### src/rtl/light_sched_pkg.sv
// light_sched_pkg: sequencer states, approach indices and lamp/walk encodings
package light_sched_pkg;
    typedef enum logic [2:0] {IDLE, ARROW, GREEN, YELLOW, ALLRED} state_e;
    localparam logic [1:0] APP_N = 2'd0, APP_W = 2'd1, APP_E = 2'd2, APP_S = 2'd3;
    localparam int LAMP_BIT_RED = 0, LAMP_BIT_YEL = 1, LAMP_BIT_GRN = 2, LAMP_BIT_ARROW = 3;
    localparam logic [3:0] LAMP_RED = 4'b0001, LAMP_YEL = 4'b0010, LAMP_GRN = 4'b0100, LAMP_ARROW = 4'b1001;
    localparam logic [1:0] WALK_ON = 2'b10, WALK_OFF = 2'b01;
endpackage

### src/rtl/rr_pick4.sv
// rr_pick4: combinational round-robin picker, searches ptr+1 .. ptr (mod 4)
module rr_pick4 (
    input  logic [3:0] elig,
    input  logic [1:0] ptr,
    output logic [1:0] grant_idx,
    output logic       grant_vld
);
    logic [1:0] cand;
    always_comb begin
        grant_idx = ptr;
        grant_vld = 1'b0;
        cand      = ptr;
        // walk farthest to nearest so the nearest eligible approach wins
        for (int k = 4; k >= 1; k--) begin
            cand = ptr + 2'(k);
            if (elig[cand]) begin
                grant_idx = cand;
                grant_vld = 1'b1;
            end
        end
    end
endmodule

### src/rtl/light_phase_scheduler.sv
// light_phase_scheduler: round-robin green/yellow/all-red sequencer with pedestrian walk.
// Define LIGHT_SCHED_LEFT_ARROW_EN to enable the protected left-arrow phase.
module light_phase_scheduler
    import light_sched_pkg::*;
#(
    parameter int GREEN_TICKS     = 8,
    parameter int YELLOW_TICKS    = 3,
    parameter int ALLRED_TICKS    = 2,
    parameter int PED_FLASH_TICKS = 4,
    parameter int ARROW_TICKS     = 3
) (
    input  logic       clk,
    input  logic       rst,
    input  logic       tick,
    input  logic [3:0] req,
    input  logic [3:0] ped_req,
    input  logic [3:0] left_req,
    output logic [3:0] N,
    output logic [3:0] W,
    output logic [3:0] E,
    output logic [3:0] S,
    output logic [1:0] N_walk,
    output logic [1:0] W_walk,
    output logic [1:0] E_walk,
    output logic [1:0] S_walk,
    output logic [1:0] phase,
    output logic       off_sign
);
    localparam int MAX_GY = GREEN_TICKS > YELLOW_TICKS ? GREEN_TICKS : YELLOW_TICKS;
    localparam int MAX_RA = ALLRED_TICKS > ARROW_TICKS ? ALLRED_TICKS : ARROW_TICKS;
    localparam int MAX_D  = MAX_GY > MAX_RA ? MAX_GY : MAX_RA;
    localparam int TW     = $clog2(MAX_D) + 1;
    localparam logic [TW-1:0] T_ONE   = TW'(1);
    localparam logic [TW-1:0] T_FLASH = TW'(PED_FLASH_TICKS);
`ifdef LIGHT_SCHED_LEFT_ARROW_EN
    localparam logic [3:0] ARROW_LAMP = LAMP_ARROW;
`else
    localparam logic [3:0] ARROW_LAMP = LAMP_RED;
`endif

    state_e          state, state_nxt;
    logic [TW-1:0]   timer, timer_nxt;
    logic [1:0]      ptr, ptr_nxt, phase_nxt, grant_idx;
    logic [3:0]      veh_pend, ped_pend, pend_clr, elig;
    logic            walk_act, walk_act_nxt, grant_vld, pick;
    logic [3:0][3:0] lamp_q, lamp_nxt;
    logic [3:0][1:0] walk_q, walk_nxt;

`ifdef LIGHT_SCHED_LEFT_ARROW_EN
    logic [3:0] left_pend, arrow_clr;
    assign elig = veh_pend | ped_pend | left_pend;
    always_ff @(posedge clk or posedge rst)
        if (rst) left_pend <= '0;
        else     left_pend <= (left_pend | left_req) & ~arrow_clr;
`else
    logic unused_left;
    assign unused_left = ^left_req;
    assign elig = veh_pend | ped_pend;
`endif

    rr_pick4 u_pick (
        .elig      (elig),
        .ptr       (ptr),
        .grant_idx (grant_idx),
        .grant_vld (grant_vld)
    );

    always_comb begin
        state_nxt    = state;
        timer_nxt    = (tick && state != IDLE) ? timer - T_ONE : timer;
        ptr_nxt      = ptr;
        phase_nxt    = phase;
        walk_act_nxt = walk_act;
        pend_clr     = '0;
        lamp_nxt     = '0;
        walk_nxt     = '0;
`ifdef LIGHT_SCHED_LEFT_ARROW_EN
        arrow_clr    = '0;
`endif
        pick = tick && (state == IDLE || (state == ALLRED && timer == T_ONE));
        if (pick) begin
            ptr_nxt   = grant_vld ? grant_idx : ptr;
            phase_nxt = grant_vld ? grant_idx : phase;
            state_nxt = grant_vld ? GREEN : IDLE;
`ifdef LIGHT_SCHED_LEFT_ARROW_EN
            if (grant_vld && left_pend[grant_idx]) state_nxt = ARROW;
`endif
        end else if (tick && timer == T_ONE)
            state_nxt = state == ARROW ? GREEN : state == GREEN ? YELLOW : ALLRED;
        if (state_nxt != state)
            timer_nxt = state_nxt == ARROW  ? TW'(ARROW_TICKS)  :
                        state_nxt == GREEN  ? TW'(GREEN_TICKS)  :
                        state_nxt == YELLOW ? TW'(YELLOW_TICKS) :
                        state_nxt == ALLRED ? TW'(ALLRED_TICKS) : '0;
        // walk is decided by the pedestrian latch as it stood when green began
        if (state_nxt == GREEN && state != GREEN) begin
            pend_clr[ptr_nxt] = 1'b1;
            walk_act_nxt      = ped_pend[ptr_nxt];
        end
`ifdef LIGHT_SCHED_LEFT_ARROW_EN
        if (state_nxt == ARROW && state != ARROW) arrow_clr[ptr_nxt] = 1'b1;
`endif
        for (int j = 0; j < 4; j++) begin
            lamp_nxt[j] = ptr_nxt != 2'(j)     ? LAMP_RED   :
                          state_nxt == ARROW   ? ARROW_LAMP :
                          state_nxt == GREEN   ? LAMP_GRN   :
                          state_nxt == YELLOW  ? LAMP_YEL   : LAMP_RED;
            walk_nxt[j] = (ptr_nxt == 2'(j) && state_nxt == GREEN && walk_act_nxt) ?
                          (timer_nxt > T_FLASH ? WALK_ON : {T_FLASH[0] ^ timer_nxt[0], 1'b0}) :
                          WALK_OFF;
        end
    end

    always_ff @(posedge clk or posedge rst)
        if (rst) begin
            state    <= IDLE;
            timer    <= '0;
            ptr      <= APP_S;
            phase    <= APP_N;
            walk_act <= 1'b0;
            veh_pend <= '0;
            ped_pend <= '0;
            lamp_q   <= {4{LAMP_RED}};
            walk_q   <= {4{WALK_OFF}};
            off_sign <= 1'b1;
        end else begin
            state    <= state_nxt;
            timer    <= timer_nxt;
            ptr      <= ptr_nxt;
            phase    <= phase_nxt;
            walk_act <= walk_act_nxt;
            veh_pend <= (veh_pend | req) & ~pend_clr;
            ped_pend <= (ped_pend | ped_req) & ~pend_clr;
            lamp_q   <= lamp_nxt;
            walk_q   <= walk_nxt;
            off_sign <= state_nxt == IDLE;
        end

    assign N      = lamp_q[APP_N];
    assign W      = lamp_q[APP_W];
    assign E      = lamp_q[APP_E];
    assign S      = lamp_q[APP_S];
    assign N_walk = walk_q[APP_N];
    assign W_walk = walk_q[APP_W];
    assign E_walk = walk_q[APP_E];
    assign S_walk = walk_q[APP_S];
endmodule

### config.mk
export PLATFORM = asap7
export DESIGN_NAME = light_phase_scheduler
export DESIGN_NICKNAME = d
export VERILOG_FILES = /design/src/rtl/light_sched_pkg.sv /design/src/rtl/rr_pick4.sv /design/src/rtl/light_phase_scheduler.sv
export SDC_FILE = /design/constraint.sdc
export NUM_CORES = 1
export LEC_CHECK = 0
export ABC_AREA = 1
export ABC_CLOCK_PERIOD_IN_PS = 760
export BUFFER_PORTS_ARGS = -buffer_cell BUFx2_ASAP7_75t_R
export CORE_MARGIN = 1
export CORE_UTILIZATION = 57
export CORNER = WC
export CTS_CLUSTER_DIAMETER = 50
export DETAILED_ROUTE_END_ITERATION = 8
export PLACE_DENSITY = 0.8
export SYNTH_ARGS = -nofsm -noshare
export SYNTH_HDL_FRONTEND = slang
export SYNTH_SLANG_ARGS = --single-unit
### constraint.sdc
# times in ps, capacitances in fF
create_clock -name clk -period 760 [get_ports clk]
set_input_delay 76 -clock clk [delete_from_list [all_inputs] [get_ports clk]]
set_output_delay 76 -clock clk [all_outputs]
set_load 0.5 [all_outputs]
==> results.cfg, run 1 <==
[clocking]
clock_sinks = 41
htreeDepth = 2
cts_setup_buffers = 0
root_buffer = BUFx2
cts_buffers = 5
post_cts_resized = 0
tritoncts = built
cts_buffer_depth = 2
clk_pin_slew_ps = 63
holdBufCountCts = 0
clk_latency_ps = 83

[floorplanning]
num_rows = 28
io_pins = 42
dieArea_um2 = 93.4
fp.dieH_um = 9.67
fp.coreArea_um2 = 57.6
start_util_pct = 58.2
die_w_um = 9.67

[setup_path]
required_ps = 818
rr_worst_depth = 15
worstSetupPathType = reg2reg
crit_fanout = 7
cp-end-kind = flop
worst-r2r-setup-slack_ps = 112
start_kind = flop
r2r-start = ptr[0]
cp.arrival_ps = 706
r2r-end = N_walk[0]

[route]
drt_wl_total_um = 513
vias_per_cell = 5.37
first_pass_iters = 4
drt_iter0_drc = 22
routed-wl-m4_um = 55
wl_per_cell_um = 1.36
num_vias = 2030
final_antenna_net_count = 0
dr_wl_m3_um = 275
drc_errors = 0
wl_m2_um = 163

[sta]
slew_headroom_pct = 47.5
tns_ps = 0
rsz0062_at_grt = false
max_freq_ghz = 1.54
fin_crit_sh_pct = 85.3
hold_viol_final = 0
tightest_slew_ps = 168
holdWs_ps = 13.8
fin_crit_ps = 648
report.final.slew_viol_count = 0
final-setup-viol-count = 0
final.setup_skew_ps = 9.03

[placement]
place.gp.congestion = 0.565
io_buffers = 33
place_area_um2 = 39.0
dp_hpwl_um = 426

[global_route]
first_global_vias = 2007
grt_max_degree = 25
grt_overflow_total = 0
track_usage_pct = 7.55
grt_pass1_wl_um = 875

[power_and_ir_drop]
p_per_area_nw_per_um2 = 6560
ir_drop_v = 0.00210
power_uw = 261
leakagePower_uw = 0.362

[flow_run]
cap_viol_max_count = 0

[synthesis]
avgSynthCellArea_um2 = 0.138
yosysSeqAreaShare_pct = 46.4
yosysWarningCount = 1
synth_cell_types = 28
postSynthCellCount = 242
ys_ff_latch = 41
synth_area_um2 = 33.5

[final_layout]
drive_gt1_share_pct = 23.9
nets = 336
final_common_cell = INVx1
antenna_cells = 0
fin_area_um2 = 39.7
final_cell_mix = INVx1 (57), DFFASRHQNx1 (41), TIEHIx1 (41), BUFx2 (40), NAND2x1 (28)
area_growth_pct = 18.6

[worst_hold_path]
timing.hold.worst.start = req[0]
min_to = veh_pend[0]
hold_path_class = in2reg
holdPathStages = 2

[status]
status = complete, no violations
==> registers in the layout, summed over array words and instances, names as in the netlist, 3 cells and up <==
signal,cells
ped_pend,4
timer,4
state,3
S,3
E,3
N,3
W,3
veh_pend,4
==> worst max path at each step <==
stage | slack, ps | end | cells past startpoint | startpoint
after floorplan | 195 | E_walk[0] | 13 | ptr[0]
after global placement | 124 | N_walk[0] | 15 | ptr[0]
after detailed placement | 121 | E_walk[0] | 15 | ptr[0]
after CTS | 110 | E_walk[0] | 13 | ptr[0]
after global routing | 84 | E_walk[0] | 15 | ptr[0]
final | 112 | N_walk[0] | 15 | ptr[0]
==> per-stage QoR <==
stage | cells | utilization (%) | setup WS [ps]
global route | 378 | 69.0 | 83.7
detailed placement | 370 | 67.7 | 121
finish | 378 | 69.0 | 112
CTS | 378 | 69.0 | 110
floorplan | 285 | - | 195
global placement | 370 | 67.7 | 124
==> power by group <==
part | total (µW) | internal [µW] | switching, µW
combinational | 154 | 59.4 | 94.4
sequential | 78.0 | 66.6 | 11.4
clock | 28.6 | 11.0 | 17.6
==> area by class of cell <==
class	count	area (µm²)
repair buffers	35	2.55
clock inverters	2	0.204
tie cells	45	1.97
inverters	61	2.80
flip-flops and latches	41	15.5
fillers	341	17.8
clock buffers	6	0.569
well taps	56	1.63
multi-input cells	132	14.5
==> kinds of logic (layout without fill, tap and decap cells) <==
logic type	count (synthesis)	after routing	share of synthesized area, %
and+or+nand+nor	79	79	24.5
AOI/OAI and AO/OA	46	46	15.1
buffers and inverters	67	104	10.2
DFF	41	41	46.4
xor gates and xnor gates	7	7	3.48
other	2	45	0.261
==> metal layers <==
metal  GRT usage, %  share of wire, %  vias up
M2             14.9                32     1069
M7                0                 0        -
M6                0                 0        0
M4             2.86                11       26
M5             2.46               3.7        0
M3             16.5                54      108
M1                -                 -      827
==> cells in the mapped netlist <==
cell | n | area (µm²)
NOR2x2 | 1 | 0.146
TIEHIx1 | 1 | 0.0437
NOR2x1 | 20 | 1.75
INVx4 | 1 | 0.0875
AO221x1 | 1 | 0.146
AND3x1 | 5 | 0.437
NAND3x1 | 2 | 0.321
XOR2x2 | 3 | 0.481
AND4x1 | 1 | 0.102
INVx2 | 1 | 0.0583
NAND2x1 | 28 | 2.45
AO21x1 | 6 | 0.525
AOI21x1 | 19 | 2.22
AND2x4 | 5 | 0.729
XNOR2x1 | 1 | 0.175
BUFx2 | 5 | 0.365
INVx1 | 58 | 2.54
DFFASRHQNx1 | 41 | 15.5
XNOR2x2 | 1 | 0.160
NOR3x1 | 7 | 1.12
INVx5 | 1 | 0.102
BUFx12f | 1 | 0.262
XOR2x1 | 2 | 0.350
TIELOx1 | 1 | 0.0437
NAND2x2 | 5 | 0.729
AND2x2 | 5 | 0.437
OA21x2 | 10 | 1.02
OAI21x1 | 10 | 1.17
==> critical path, cell delays in order, from the launching register on <==
cell and delay (ps):
DFFASRHQNx1 136, BUFx2 71, AOI21x1 26, INVx1 24, AOI21x1 27, INVx1 19, AO21x1 37, OAI21x1 20
NAND2x1 27, NAND2x2 35, INVx4 21, AOI21x1 23, NAND2x1 21, AOI21x1 66, INVx5 41, NAND2x2 22
No activity file was read; power rests on OpenSTA's default activity.
==> inputs of run 2 (changes only) <==
--- a/config.mk
+++ b/config.mk
@@ -5,7 +5,6 @@
 export SDC_FILE = /design/constraint.sdc
 export NUM_CORES = 1
 export LEC_CHECK = 0
-export ABC_AREA = 1
 export ABC_CLOCK_PERIOD_IN_PS = 760
 export BUFFER_PORTS_ARGS = -buffer_cell BUFx2_ASAP7_75t_R
 export CORE_MARGIN = 1
@@ -13,7 +12,7 @@
 export CORNER = WC
 export CTS_CLUSTER_DIAMETER = 50
 export DETAILED_ROUTE_END_ITERATION = 8
-export PLACE_DENSITY = 0.8
+export PLACE_DENSITY = 0.81
 export SYNTH_ARGS = -nofsm -noshare
 export SYNTH_HDL_FRONTEND = slang
 export SYNTH_SLANG_ARGS = --single-unit
==> results.cfg, run 2 <==
[synthesis]
synth_top_cell_area_share_pct = 46.9
yosysSeqAreaShare_pct = 46.9
synth_cell_types = 46
yosysWarningCount = 1
synth_area_um2 = 33.1
synth.most_common_cell = INVx1
synth_ff_type = DFFASRHQNx1
postSynthCellCount = 227
ys_ff_latch = 41
avgSynthCellArea_um2 = 0.146
synth_top_area_cell = DFFASRHQNx1
synth.area.top_cells = DFFASRHQNx1 (47%), INVx1 (6.1%), AND2x2 (3.4%), NAND2x1 (3.2%), OA21x2 (2.5%)
synthArstFlopShare_pct = 100
netlist_top_cells_count = INVx1 (46), DFFASRHQNx1 (41), AND2x2 (13)

[global_route]
grt_max_degree = 31
track_usage_pct = 8.18
grt_overflow_total = 0
first_global_vias = 2038
grt_pass1_wl_um = 939

[clocking]
clk_latency_ps = 82
post_cts_resized = 0
htreeDepth = 2
tritoncts = built
clk_pin_slew_ps = 59
cts_buffer_depth = 2
holdBufCountCts = 0
root_buffer = BUFx2
cts_setup_buffers = 0
cts_buffers = 5
clock_sinks = 41

[setup_path]
cp-end-kind = flop
rr_worst_depth = 7
r2r-end = veh_pend[0]
required_ps = 814
r2r-start = ptr[0]
start_kind = flop
worstSetupPathType = reg2reg
crit_fanout = 10
cp.arrival_ps = 613
worst-r2r-setup-slack_ps = 201

[route]
wl_per_cell_um = 1.55
vias_per_cell = 6.01
drc_errors = 0
final_antenna_net_count = 0
drt_iter0_drc = 59
drt_wl_total_um = 551
num_vias = 2135
first_pass_iters = 3

[final_layout]
area_growth_pct = 17.2
reg_top3 = ped_pend: 4 flops, timer: 4 flops, veh_pend: 4 flops
drive_gt1_share_pct = 30.9
fin_area_um2 = 38.8
final_common_cell = INVx1
final_cell_mix = INVx1 (45), DFFASRHQNx1 (41), TIEHIx1 (41), BUFx2 (39), AND2x2 (13)
nets = 315
antenna_cells = 0

[power_and_ir_drop]
p_per_area_nw_per_um2 = 5740
leakagePower_uw = 0.376
comb_power_share_pct = 45.2
p_seq_share_pct = 40.9
internal_power_uw = 132
switchingPower_uw = 90.6
ir_drop_v = 0.00124
clkPwrFrac_pct = 13.9
sw_frac_of_total_pct = 40.7

[floorplanning]
fp.coreArea_um2 = 55.1
dieArea_um2 = 92.6
start_util_pct = 60.1
io_pins = 42
die_w_um = 9.62
num_rows = 27
fp.dieH_um = 9.62

[sta]
fin_crit_ps = 559
rsz0062_at_grt = false
fin_crit_sh_pct = 73.5
final.setup_skew_ps = 8.93
hold_viol_final = 0
tns_ps = 0
final-setup-viol-count = 0
tightest_slew_ps = 213
slew_headroom_pct = 33.4
max_freq_ghz = 1.79
report.final.slew_viol_count = 0

[placement]
io_buffers = 33
place_area_um2 = 38.0
place.gp.congestion = 0.552
dp_hpwl_um = 435

[worst_hold_path]
hold_path_class = in2reg
timing.hold.worst.start = req[3]
min_to = veh_pend[3]
holdPathStages = 3

[status]
status = complete, no violations

[flow_run]
cap_viol_max_count = 0
run 2: changes by cell type in the layout (fill, tap and decap cells not counted), moves of 4 or more:
cell	change
NOR2x1	-13
OAI21x1	-7
NAND2x2	-5
AND2x4	-4
AOI21x1	-14
AOI22x1	+5
INVx1	-12
OR4x1	+7
OR2x2	+5
NAND2x1	-16
AND2x2	+8
run 2: area by class of cell:
class | instances | area (µm²)
multi-input combinational | 124 | 14.1
tie | 45 | 1.97
fill | 314 | 16.3
tap | 54 | 1.57
sequential | 41 | 15.5
clock inverter | 1 | 0.0875
timing repair buffer | 34 | 2.48
clock buffer | 7 | 0.773
inverter | 49 | 2.29
run 2: worst max-delay path by stage:
stage | end | cells past startpoint | start
final | veh_pend[0] | 7 | ptr[0]
after CTS | veh_pend[0] | 7 | ptr[0]
after global placement | ped_pend[2] | 7 | ptr[0]
after global routing | veh_pend[0] | 7 | ptr[0]
after detailed placement | ped_pend[2] | 7 | ptr[0]
after floorplan | E_walk[1] | 8 | timer[1]
run 2: logic make-up after synthesis:
group	count (synthesis)	synth area share [%]
compound gates	44	16.7
flops	41	46.9
other cells	2	0.264
xor+xnor	3	1.45
buf+inv	60	10.3
simple gates	77	24.4
run 2: per-layer routing:
metal / wire length [µm] / part of all wire [%] / GRT usage, %
M2: 192 / 35 / 17.2
M3: 281 / 51 / 16.6
M4: 49 / 8.9 / 2.78
M5: 27 / 4.9 / 3.57
M6: 0 / 0 / 0
M7: 0 / 0 / 0
run 2: power by group through the flow:
stage / registers [µW] / logic, µW / clock network [µW]
after floorplan: 86.2 / 93.2 / 0
after global placement: 92.4 / 99.0 / 0
after detailed placement: 92.9 / 100 / 0
after CTS: 91.2 / 101 / 31.1
after global routing: 93.0 / 106 / 32.6
final: 91.3 / 101 / 31.0
run 2: per-stage QoR:
| step | setup WS [ps] | instances | total power (µW) | util (%) | hold WS (ps) |
|---|---|---|---|---|---|
| floorplan | 256 | 270 | 179 | - | 80.3 |
| global placement | 221 | 347 | 191 | 68.9 | 96.8 |
| detailed placement | 215 | 347 | 193 | 68.9 | 97.6 |
| CTS | 205 | 355 | 223 | 70.4 | 10.3 |
| global route | 188 | 355 | 232 | 70.4 | 7.82 |
| finish | 201 | 355 | 223 | 70.4 | 10.6 |
run 2: critical path, cell delays in order, from the launching register on:
cell and delay (ps):
DFFASRHQNx1 152, INVx2 44, OR2x2 40, AO32x1 50
AND4x1 82, OR5x1 82, OR3x1 45, OA21x2 33
==> inputs of run 3 (changes only) <==
--- a/config.mk
+++ b/config.mk
@@ -5,14 +5,15 @@
 export SDC_FILE = /design/constraint.sdc
 export NUM_CORES = 1
 export LEC_CHECK = 0
-export ABC_CLOCK_PERIOD_IN_PS = 760
+export ABC_AREA = 1
+export ABC_CLOCK_PERIOD_IN_PS = 500
 export BUFFER_PORTS_ARGS = -buffer_cell BUFx2_ASAP7_75t_R
 export CORE_MARGIN = 1
-export CORE_UTILIZATION = 57
+export CORE_UTILIZATION = 51
 export CORNER = WC
 export CTS_CLUSTER_DIAMETER = 50
 export DETAILED_ROUTE_END_ITERATION = 8
-export PLACE_DENSITY = 0.81
+export PLACE_DENSITY = 0.76
 export SYNTH_ARGS = -nofsm -noshare
 export SYNTH_HDL_FRONTEND = slang
 export SYNTH_SLANG_ARGS = --single-unit
==> constraint.sdc (replaced) <==
# times in ps, capacitances in fF
create_clock -name clk -period 500 [get_ports clk]
set_input_delay 50 -clock clk [delete_from_list [all_inputs] [get_ports clk]]
set_output_delay 50 -clock clk [all_outputs]
set_load 0.5 [all_outputs]
==> results.cfg, run 3 (synthesis gave the netlist of run 1 again) <==
[status]
status = complete, but fails checks
failed_checks = setup timing

[final_layout]
fill_cells = 305
fin_util_pct = 72.8
instances_no_fill = 444
antenna_cells = 0
final_common_cell = BUFx2
final_cell_mix = BUFx2 (81), INVx1 (53), DFFASRHQNx1 (41), TIEHIx1 (41), NAND2x1 (22)
regArea_um2 = 15.5
drive_gt1_share_pct = 40.7
nets = 400
multiInputGateArea_um2 = 15.2
fin_area_um2 = 45.9
reg_top3 = ped_pend: 4 flops, timer: 4 flops, veh_pend: 4 flops
area_growth_pct = 36.9

[global_route]
first_global_vias = 2313
grt_max_degree = 31
track_usage_pct = 7.53
grt_overflow_total = 0
grt_pass1_wl_um = 984

[power_and_ir_drop]
ir_drop_v = 0.00323
p_per_area_nw_per_um2 = 10700
leakagePower_uw = 0.474
power_uw = 490

[clocking]
clk_pin_slew_ps = 69
cts_buffer_depth = 2
cts_buffers = 5
htreeDepth = 2
root_buffer = BUFx2
clock_sinks = 41
tritoncts = built
clk_latency_ps = 86

[route]
final_antenna_net_count = 0
wl_per_cell_um = 1.32
num_vias = 2358
vias_per_cell = 5.31
drt_wl_total_um = 584
first_pass_iters = 4
drt_iter0_drc = 9
drc_errors = 0

[sta]
report.final.slew_viol_count = 0
fin_crit_sh_pct = 112
final-setup-viol-count = 30
rsz0062_at_grt = true
final.setup_skew_ps = 9.83
fin_crit_ps = 560
max_freq_ghz = 1.79
hold_viol_final = 0
slew_headroom_pct = 28.1
fin_ws_ps = -59.7
tightest_slew_ps = 230

[setup_path]
required_ps = 557
cp-end-kind = flop
cp.depth = 15
max_stage_delay_ps = 120
crit_family = buffers and inverters
path_buf_inv = 5
rr_worst_depth = 15
cp.arrival_ps = 617
crit_fanout = 4
worst_path_max_delay_cell = DFFASRHQNx1
cp_common_cell = AOI21x1
cp_cell_sequence = BUFx3 -> AOI21x1 -> BUFx3 -> OAI21x1 -> INVx1 -> AO21x1 -> OAI21x1 -> NAND2x1 -> NAND2x2 -> INVx4 -> AOI21x1 -> NAND2x1 -> AOI21x1 -> BUFx6f -> NOR3x1
worstSetupPathType = reg2reg
start_kind = flop

[floorplanning]
die_w_um = 10.1
num_rows = 29
io_pins = 42
fp.coreArea_um2 = 63.0
fp.dieH_um = 10.1
dieArea_um2 = 102
start_util_pct = 53.2

[placement]
io_buffers = 33
place_area_um2 = 41.9
placed_cells = 411
place.gp.congestion = 0.558
dp_hpwl_um = 443

[worst_hold_path]
hold_path_class = in2async

[flow_run]
cap_viol_max_count = 0
==> run 3: cell count changes in the layout (fill, tap and decap cells not counted), sizes merged, moves of 4 or more <==
cell   before  now
NAND2      12   33
AND2       14   10
OAI21       3   10
OR2         6    0
NOR2        9   21
AOI21       5   19
AND4        6    1
INV        50   64
OR4         8    0
BUF        41  104
XOR2        0    5
AND3        9    5
AOI22       5    0
==> run 3: final timing paths <==
check | startpoint | to | slack, ps
max | ptr[0] | W_walk[1] | -60
min | rst | walk_act | 8
max reg2reg | ptr[0] | W_walk[1] | -60
min reg2reg | phase[1] | phase[1] | 106
max in group asynchronous | rst | state[0] | 344
min in group clk | req[2] | veh_pend[2] | 10
==> run 3: power breakdown <==
| part | switching [µW] | internal, µW | total, µW |
|---|---|---|---|
| Clock | 28.6 | 11.6 | 40.2 |
| Combinational | 178 | 157 | 335 |
| Sequential | 13.7 | 101 | 115 |
==> run 3: stage by stage <==
step                      hold WS, ps  setup WS (ps)  TNS (ps)
final                            7.95          -59.7      -978
after global routing             5.92          -79.9     -1556
after CTS                        8.55          -50.3      -747
after detailed placement         90.3          -45.0      -623
after global placement           90.1          -39.5      -563
after floorplan                  65.0          -63.9      -566
==> run 3: repair_timing <==
| item | in CTS | in global routing |
|---|---|---|
| gates resized for setup | 19 | 20 |
| setup endpoints to repair | 29 | 34 |
| hold buffers | 8 | 0 |
| pin swaps | 17 | 18 |
| endpoints found under the hold margin | 8 | 0 |
| setup buffers | 15 | 5 |
==> run 3: cell type report <==
type,instances,area share (%)
Sequential cell,41,33.9
Multi-Input combinational cell,132,33.1
Timing Repair Buffer,99,17.2
Inverter,61,6.33
Tie cell,45,4.29
Tap cell,58,3.69
Clock buffer,5,0.795
Clock inverter,3,0.700
==> run 3: worst reg2reg max path, delay by kind of cell (launching register included) <==
kind                   cells  stage delay (ps)
buffers and inverters      5              161
AOI/OAI and AO/OA          6              151
and+or+nand+nor            4               99
DFF                        1              120
==> run 3: layer usage <==
metal	up-vias	GRT usage [%]	wire length, µm
M4	25	2.47	53
M1	957	-	-
M2	1265	15.2	192
M3	111	16.7	315
M6	0	0	0
M7	-	0	0
M5	0	2.07	22
